===== src/rtl/ob_pkg.sv =====
// Shared types and elaboration helpers for the table-count carry-propagate resolver.
package ob_pkg;

    // Resolver control states.
    typedef enum logic [1:0] {
        StIdle = 2'd0,
        StBusy = 2'd1,
        StDone = 2'd2
    } cpa_state_t;

    localparam int unsigned CpaDefaultW     = 32;
    localparam int unsigned CpaDefaultChunk = 8;

    // Number of chunk cycles needed to resolve a W-bit word.
    function automatic int unsigned cpa_nchunk(input int unsigned w, input int unsigned chunk);
        return w / chunk;
    endfunction

endpackage


===== src/rtl/ob_cpa_chunk.sv =====
// Narrow combinational adder resolving one CHUNK-bit slice of the carry-save pair.
module ob_cpa_chunk #(
    parameter int unsigned CHUNK = 8
) (
    input  logic [CHUNK-1:0] a_i,
    input  logic [CHUNK-1:0] b_i,
    input  logic             ci_i,
    output logic [CHUNK-1:0] s_o,
    output logic             co_o
);

    // Widen by one bit so the slice carry-out falls out of the add.
    always_comb begin
        {co_o, s_o} = {1'b0, a_i} + {1'b0, b_i} + {{CHUNK{1'b0}}, ci_i};
    end

endmodule


===== src/rtl/ob_table_cnt_cpa.sv =====
// Sequential carry-propagate resolver: adds a carry-save pair CHUNK bits per cycle.
// Optional build macro OB_TABLE_CNT_CPA_SAT_EN saturates out_sum_o to all-ones on carry out.
module ob_table_cnt_cpa
    import ob_pkg::*;
#(
    parameter int unsigned W     = 32,
    parameter int unsigned CHUNK = 8
) (
    input  logic         clk,
    input  logic         rst_n,
    input  logic         in_vld_i,
    output logic         in_rdy_o,
    input  logic [W-1:0] in_s_i,
    input  logic [W-1:0] in_c_i,
    output logic         out_vld_o,
    input  logic         out_rdy_i,
    output logic [W-1:0] out_sum_o,
    output logic         out_ovf_o
);

    localparam int unsigned NChunk = cpa_nchunk(W, CHUNK);
    localparam int unsigned KW     = (NChunk > 1) ? $clog2(NChunk) : 1;

    if ((W % CHUNK) != 0) begin : g_chunk_check
        $error("ob_table_cnt_cpa: W must be a multiple of CHUNK");
    end

    cpa_state_t      state_q;
    logic [W-1:0]    s_q;
    logic [W-1:0]    c_q;
    logic [W-1:0]    sum_q;
    logic [KW-1:0]   k_q;
    logic            cy_q;
    logic            ovf_q;
    logic            vld_q;

    logic [CHUNK-1:0] add_a;
    logic [CHUNK-1:0] add_b;
    logic [CHUNK-1:0] add_s;
    logic             add_co;
    logic             last_chunk;
    int unsigned      base;

    // Select the operand slice addressed by the chunk index.
    always_comb begin
        base       = 32'(k_q) * CHUNK;
        add_a      = s_q[base +: CHUNK];
        add_b      = c_q[base +: CHUNK];
        last_chunk = (k_q == KW'(NChunk - 1));
    end

    ob_cpa_chunk #(
        .CHUNK (CHUNK)
    ) u_chunk (
        .a_i  (add_a),
        .b_i  (add_b),
        .ci_i (cy_q),
        .s_o  (add_s),
        .co_o (add_co)
    );

    // Upstream may hand over a new pair while the finished result is being taken.
    always_comb begin
        in_rdy_o = (state_q == StIdle) | ((state_q == StDone) & out_rdy_i);
    end

    // Control FSM with operand, sum, index and carry registers.
    always_ff @(posedge clk or negedge rst_n) begin
        if (!rst_n) begin
            state_q <= StIdle;
            s_q     <= '0;
            c_q     <= '0;
            sum_q   <= '0;
            k_q     <= '0;
            cy_q    <= 1'b0;
            ovf_q   <= 1'b0;
            vld_q   <= 1'b0;
        end else begin
            unique case (state_q)
                StIdle: begin
                    if (in_vld_i) begin
                        s_q     <= in_s_i;
                        c_q     <= in_c_i;
                        k_q     <= '0;
                        cy_q    <= 1'b0;
                        state_q <= StBusy;
                    end
                end
                StBusy: begin
                    sum_q[base +: CHUNK] <= add_s;
                    cy_q                 <= add_co;
                    k_q                  <= k_q + KW'(1);
                    if (last_chunk) begin
                        ovf_q   <= add_co;
                        vld_q   <= 1'b1;
                        state_q <= StDone;
`ifdef OB_TABLE_CNT_CPA_SAT_EN
                        // Later assignment overrides the slice write above.
                        if (add_co) begin
                            sum_q <= '1;
                        end
`endif
                    end
                end
                StDone: begin
                    if (out_rdy_i) begin
                        vld_q <= 1'b0;
                        if (in_vld_i) begin
                            s_q     <= in_s_i;
                            c_q     <= in_c_i;
                            k_q     <= '0;
                            cy_q    <= 1'b0;
                            state_q <= StBusy;
                        end else begin
                            state_q <= StIdle;
                        end
                    end
                end
                default: begin
                    vld_q   <= 1'b0;
                    state_q <= StIdle;
                end
            endcase
        end
    end

    assign out_vld_o = vld_q;
    assign out_sum_o = sum_q;
    assign out_ovf_o = ovf_q;

endmodule


===== config.mk =====
export PLATFORM = ihp-sg13g2
export DESIGN_NAME = ob_table_cnt_cpa
export DESIGN_NICKNAME = d
export VERILOG_FILES = /design/src/rtl/ob_pkg.sv /design/src/rtl/ob_cpa_chunk.sv /design/src/rtl/ob_table_cnt_cpa.sv
export SDC_FILE = /design/constraint.sdc
export NUM_CORES = 1
export LEC_CHECK = 0
export BUFFER_PORTS_ARGS = -buffer_cell sg13g2_buf_2
export CELL_PAD_IN_SITES_DETAIL_PLACEMENT = 0
export CELL_PAD_IN_SITES_GLOBAL_PLACEMENT = 1
export CORE_UTILIZATION = 30
export DETAILED_ROUTE_END_ITERATION = 8
export GPL_ROUTABILITY_DRIVEN = 0
export PLACE_DENSITY_LB_ADDON = 0.1
export SETUP_SLACK_MARGIN = 0.1
export SYNTH_ARGS = -nofsm -noshare
export SYNTH_HDL_FRONTEND = slang
export SYNTH_HIERARCHICAL = 1
export SYNTH_SLANG_ARGS = --single-unit

===== constraint.sdc =====
create_clock -name clk -period 1.7 [get_ports clk]
set_input_delay 0.085 -clock clk [delete_from_list [all_inputs] [get_ports clk]]
set_output_delay 0.085 -clock clk [all_outputs]
set_load 0.03 [all_outputs]

# After elaboration in Yosys (flattened, before gate mapping)
# Cells that the tools add are included.
dict set report totals {
  regBits 103
  inputBits 68
  output_inout_bits 35
  wordCells 54
}
dict set report op_classes {
  n_addsub 4
  eq_ne 6
  n_shift 4
  n_mux 21
  bitwise_logic 3
  n_reduce_logical 8
}
# operator n
set ops {}
lappend ops {{32-bit two-way mux} 4}
lappend ops {{32-bit one-hot mux with 2 select lines} 2}
lappend ops {{32-bit by 6-bit variable part select with 8-bit output} 2}
lappend ops {{5-bit negator with 34-bit output} 1}
lappend ops {{8-bit by 34-bit variable shift with 32-bit output (first input constant)} 1}
lappend ops {{8-bit by 34-bit variable part select with 32-bit output} 1}
lappend ops {{32-bit bitwise mux} 1}
lappend ops {{2-bit one-hot mux with 3 select lines} 2}
lappend ops {{2-bit two-way mux} 5}
lappend ops {{8-bit by 8-bit adder with 9-bit output} 1}
lappend ops {{9-bit by 1-bit adder with 9-bit output} 1}
lappend ops {{2-bit inequality test (second input constant)} 3}
lappend ops {{1-bit one-hot mux with 3 select lines} 2}
lappend ops {{2-bit AND reduction} 3}
lappend ops {{3-bit AND reduction} 2}
lappend ops {{1-bit two-way mux} 5}
lappend ops {{2-bit == test (second input constant)} 2}
lappend ops {{3-bit nonzero test} 1}
lappend ops {{2-bit by 1-bit adder with 2-bit output (second input constant)} 1}
lappend ops {{2-bit by 1-bit == test with 1-bit output (second input constant)} 1}
lappend ops {{2-bit logical NOT} 1}
lappend ops {{2-bit nonzero test} 1}
lappend ops {{1-bit AND} 1}
lappend ops {{1-bit inverter} 1}
lappend ops {{1-bit OR} 1}

# Longest topological paths before layout
dict set report logic_depth {
  ltp_word 5
  ltp_mapped 11
  depth_no_buf 9
}

# Modules after synthesis
# The synthesis kept the hierarchy.
# module n_inst cells_per_inst area_per_inst_um2 seq_area_each_um2
set by_module_without_submodules {}
lappend by_module_without_submodules {ob_table_cnt_cpa 1 263 7936.2 5045.8}
lappend by_module_without_submodules {ob_cpa_chunk 1 81 827.3 0.0}

# Worst setup path after synthesis
# No wires, ideal clock.
dict set report synth_timing {
  kind {flip-flop to flip-flop}
  start {reg k_q[0]}
  end {reg cy_q}
  setup_time_ns 0.123
  arrival_ns 1.548
  t_required_ns 1.577
  path_slack_ns 0.029
  stages_incl_launch_ff 12
  n_path_buf 2
  period_less_slack_ns 1.671
  path_cell_list {dfrbpq_1 -> buf_1 -> buf_2 -> mux4_1 -> o21ai_1 -> a21o_1 -> a21oi_1 -> nor4_1 -> o21ai_1 -> nor2b_1 -> a21oi_1 -> o21ai_1}
}
dict set report synth_between {
  elab_chain_len 4
  word_cells_on_any_way 5
  cone_classes {add/sub: 2; shift: 2; mux: 1}
}
# element line
set synth_rtl {}
lappend synth_rtl {{start: declaration} ob_table_cnt_cpa.sv:32} ;# logic [KW-1:0] k_q;
lappend synth_rtl {{start signal: assignment} ob_table_cnt_cpa.sv:92} ;# k_q <= k_q + KW'(1);
lappend synth_rtl {{32-bit by 6-bit variable part select with 8-bit output} ob_table_cnt_cpa.sv:48} ;# add_b = c_q[base +: CHUNK];
lappend synth_rtl {{net add_b[0]} ob_table_cnt_cpa.sv:38} ;# logic [CHUNK-1:0] add_b;
lappend synth_rtl {{8-bit by 8-bit adder with 9-bit output} ob_cpa_chunk.sv:14} ;# {co_o, s_o} = {1'b0, a_i} + {1'b0, b_i} + {{CHUNK{1'b0}}, ci_i};
lappend synth_rtl {{9-bit by 1-bit adder with 9-bit output} ob_cpa_chunk.sv:14}
lappend synth_rtl {{net add_co} ob_table_cnt_cpa.sv:40} ;# logic add_co;
lappend synth_rtl {{1-bit one-hot mux with 3 select lines} ob_table_cnt_cpa.sv:79} ;# unique case (state_q)
lappend synth_rtl {{end signal: assignment} ob_table_cnt_cpa.sv:91} ;# cy_q <= add_co;
lappend synth_rtl {{end: declaration} ob_table_cnt_cpa.sv:33} ;# logic cy_q;
# The timed path passes the listed nets, and every way through them passes these cells.
# A chain may end at the register's enable or synchronous reset.

# Worst setup path after layout
dict set report layout_timing {
  start {reg k_q[0]}
  end {reg sum_q[23], in the netlist out_sum_o[23]}
}
dict set report layout_between {
  elab_chain_len 5
  word_cells_on_any_way 8
  cone_classes {add/sub: 3; shift: 4; mux: 1}
}
# element line
set layout_rtl {}
lappend layout_rtl {{32-bit by 6-bit variable part select with 8-bit output} ob_table_cnt_cpa.sv:47} ;# add_a = s_q[base +: CHUNK];
lappend layout_rtl {{net add_a[6]} ob_table_cnt_cpa.sv:37} ;# logic [CHUNK-1:0] add_a;
lappend layout_rtl {{8-bit by 8-bit adder with 9-bit output} ob_cpa_chunk.sv:14}
lappend layout_rtl {{9-bit by 1-bit adder with 9-bit output} ob_cpa_chunk.sv:14}
lappend layout_rtl {{net add_s[7]} ob_table_cnt_cpa.sv:39} ;# logic [CHUNK-1:0] add_s;
lappend layout_rtl {{8-bit by 34-bit variable part select with 32-bit output} ob_table_cnt_cpa.sv:90} ;# sum_q[base +: CHUNK] <= add_s;
lappend layout_rtl {{32-bit bitwise mux} ob_table_cnt_cpa.sv:90}
lappend layout_rtl {{end signal: indexed assignment} ob_table_cnt_cpa.sv:90}
lappend layout_rtl {{end: declaration} ob_table_cnt_cpa.sv:31} ;# logic [W-1:0] sum_q;
# The timed path passes the listed nets, and every way through them passes these cells.

==> reports/qor.yml <==
clocking:
  cts_htree_levels: 4
  insertion_delay_ns: 0.30
  numClockSinks: 103
  worst_setup_hold_path_clk_slew_ns: 0.03
  clockRootBuffer: "sg13g2_buf_8"
  tritoncts: "built"
  tritoncts.num_buffers: 17
  clock_tree.buffer_depth: 2
finish:
  postLayoutCoreUtil_pct: 42.43
  filler_cell_count: 1663
  count_of_inserted_antenna_diode_cells: 0
  num-nets-final: 657
  syn2layout_area_growth_pct: 37.23
  layout-drive-gt1-share_pct: 25.84
placed_design:
  post-dp-hpwl_um: 14090
  io_buffers: 102
synthesis:
  yosys.cell_count.top_type: "sg13g2_dfrbpq_1"
  synth_common_cells: "sg13g2_dfrbpq_1 (103), sg13g2_mux2_1 (98), sg13g2_o21ai_1 (18)"
  synth.top_cell.area_share_pct: 57.58
  post_synth_num_cell_types: 28
  synth.area.top_cells: "sg13g2_dfrbpq_1 (58%), sg13g2_mux2_1 (20%), sg13g2_mux4_1 (7.0%), sg13g2_o21ai_1 (1.9%), sg13g2_buf_8 (1.6%)"
  synth_area_per_cell_um2: 25.48
  mappedNetlistArea_um2: 8764
  synth_xor_area_share_pct: 2.484
  yosysSeqAreaShare_pct: 57.58
  synth_comb_area_leader: "multiplexers"
  postSynth.topFlopCell: "sg13g2_dfrbpq_1"
  synthesis.nets: 412
  netlist_instances: 344
  yosys_warnings: 4
  synth_largest_area_cell: "sg13g2_dfrbpq_1"
  simple_logic_cell_fraction_of_the_synthesized_area_pct: 5.445
  synthMuxAreaShare_pct: 27.25
  synth_seq_cells: 103
  synth_compound_gate_area_share_pct: 4.078
global_route:
  grt_ovf: 0
  track_usage_pct: 5.980
  via_count_of_the_first_global_routing_pass: 3826
  grt_max_degree: 17
  global_route_wire_length_before_repair_um: 27740
  antenna_violations_before_repair: 0
sta:
  timing.clock.skew_ns: 0.006245
  timing.setup.tns_ns: 0
  relSlewSlack_pct: 77.60
  hold_viol_final: 0
  period_minus_slack_ns: 1.676
  final.period_utilization_pct: 98.59
  report.final.slew_viol_count: 0
  max_clock_freq_ghz: 0.5967
  final-setup-viol-count: 0
  fanout_violations: 1
  rsz0062_at_grt: "yes"
  worst_pin_slew_ns: 0.5617
floorplanning:
  fp.coreArea_um2: 28340
  rows: 44
  die-area_um2: 42400
  number_of_tap_cells_added_at_floorplan: 0
  floorplan.io_pins: 103
  start_util_pct: 30.92
  die_y_um: 205.9
  die_width_um: 205.9
routing:
  drc_errors: 0
  via_per_inst: 5.691
  antenna_left: 0
  detail_route.wirelength_um: 18420
  initialDrtViolationCount: 100
  routed-via-count: 3392
  dr.pass1.iters: 4
  detailed_route_wire_length_per_cell_um: 30.90
setup_path:
  required_ns: 1.88
  slowest_stage: "sg13g2_mux4_1"
  cp_max_fo: 7
  cp_data_arrival_time_ns: 1.86
  crit_buf_inv: 3
  slowest_delay_ns: 0.29
  path_delay_family: "multiplexers"
  cp-start-kind: "flip-flop"
  critPathCaptureType: "flip-flop"
  crit_type: "flip-flop to flip-flop"
  path_cells: "buf_8, buf_2, buf_2, mux4_1, a221oi_1, nor2_1, mux2_1, nand3_1, mux2_1"
job:
  number_of_max_cap_violations: 0
hold_path:
  hold_path_class: "primary input to flip-flop"
outcome:
  failed_checks: "max-fanout violations"
  status: "finished, violations left"
[flip-flops by register name, summed over array words and instances (netlist names)]
register,count
out_vld_o,1
k_q,2
out_sum_o,32
out_ovf_o,1
state_q,2
s_q,32
cy_q,1
c_q,32
[cell usage in the layout (no fill, tap or decap), types with 7 or more instances in the layout]
| cell | synthesis | final |
|---|---|---|
| sg13g2_nand2_1 | 10 | 9 |
| sg13g2_mux4_1 | 16 | 16 |
| sg13g2_nand3_1 | 7 | 7 |
| sg13g2_buf_16 | 0 | 16 |
| sg13g2_mux2_1 | 98 | 98 |
| sg13g2_o21ai_1 | 18 | 18 |
| sg13g2_buf_1 | 4 | 52 |
| sg13g2_dlygate4sd3_1 | 0 | 64 |
| sg13g2_inv_1 | 8 | 17 |
| sg13g2_nor2_1 | 10 | 9 |
| sg13g2_buf_2 | 7 | 118 |
| sg13g2_dfrbpq_1 | 103 | 101 |
| sg13g2_xnor2_1 | 9 | 9 |
[metal layers]
layer | up-vias | track usage (%) | routed length (µm)
Metal5 | - | 0 | 0
Metal4 | 0 | 0 | 219
Metal3 | 31 | 10.31 | 8655
Metal2 | 1511 | 13.94 | 9543
Metal1 | 1850 | - | -
[area by class of cell]
class | instances | area [µm²] | share of cell area, %
inverters | 8 | 43.55 | 0.3621
clock buffers | 17 | 749.3 | 6.231
flip-flops and latches | 103 | 5049 | 41.99
repair buffers | 243 | 2669 | 22.19
multi-input cells | 216 | 3466 | 28.82
clock inverters | 9 | 48.99 | 0.4074
[logic make-up after synthesis]
family	count (synthesis)
AND/OR/NAND/NOR	52
multiplexers	114
AO/OA/AOI/OAI	35
flip-flops	103
XOR/XNOR	15
buffers and inverters	25
[final timing paths]
path                                                from                         to  slack, ns  cells after the start
max in group asynchronous                          rst_n        c_q[23]$_DFFE_PN0P_       1.11                      4
min in group asynchronous                          rst_n        c_q[11]$_DFFE_PN0P_       0.04                      1
worst min-delay path                           out_rdy_i      out_vld_o$_DFFE_PN0P_       0.03                      4
worst max register to register        k_q[0]$_DFFE_PN0P_  out_sum_o[23]$_DFFE_PN0P_       0.02                      9
worst max-delay path                  k_q[0]$_DFFE_PN0P_  out_sum_o[23]$_DFFE_PN0P_       0.02                      9
worst min register to register  out_sum_o[9]$_DFFE_PN0P_   out_sum_o[9]$_DFFE_PN0P_       0.32                      1
[stage by stage]
stage | instances | cell area, µm² | setup WS, ns | hold WS, ns
6_report | 596 | 12030 | 0.02401 | 0.03321
5_1_grt | 596 | 12030 | -0.06409 | 0.03129
4_1_cts | 591 | 11980 | -0.009245 | 0.01712
3_5_place_dp | 484 | 9956 | -0.1193 | 0.2743
3_3_place_gp | 484 | 9956 | -0.08934 | 0.2747
2_1_floorplan | 344 | 8800 | 0.1126 | 0.1820
[worst min-delay path, cell delays in order]
cell and delay, ns:
sg13g2_buf_2 0.07, sg13g2_inv_1 0.03, sg13g2_nand3_1 0.04, sg13g2_nand3_1 0.07
[timing repair]
item,4_1_cts,5_1_grt
pin swaps,14,11
hold buffers,64,0
setup buffers,17,5
resized for setup,8,4
cloned,0,0
hold endpoints to repair,64,0
endpoints found under the setup margin,22,26
Power is left out: the tool's default activity adds up to more than one toggle a clock period on the data nets, which glitch-free logic cannot reach.
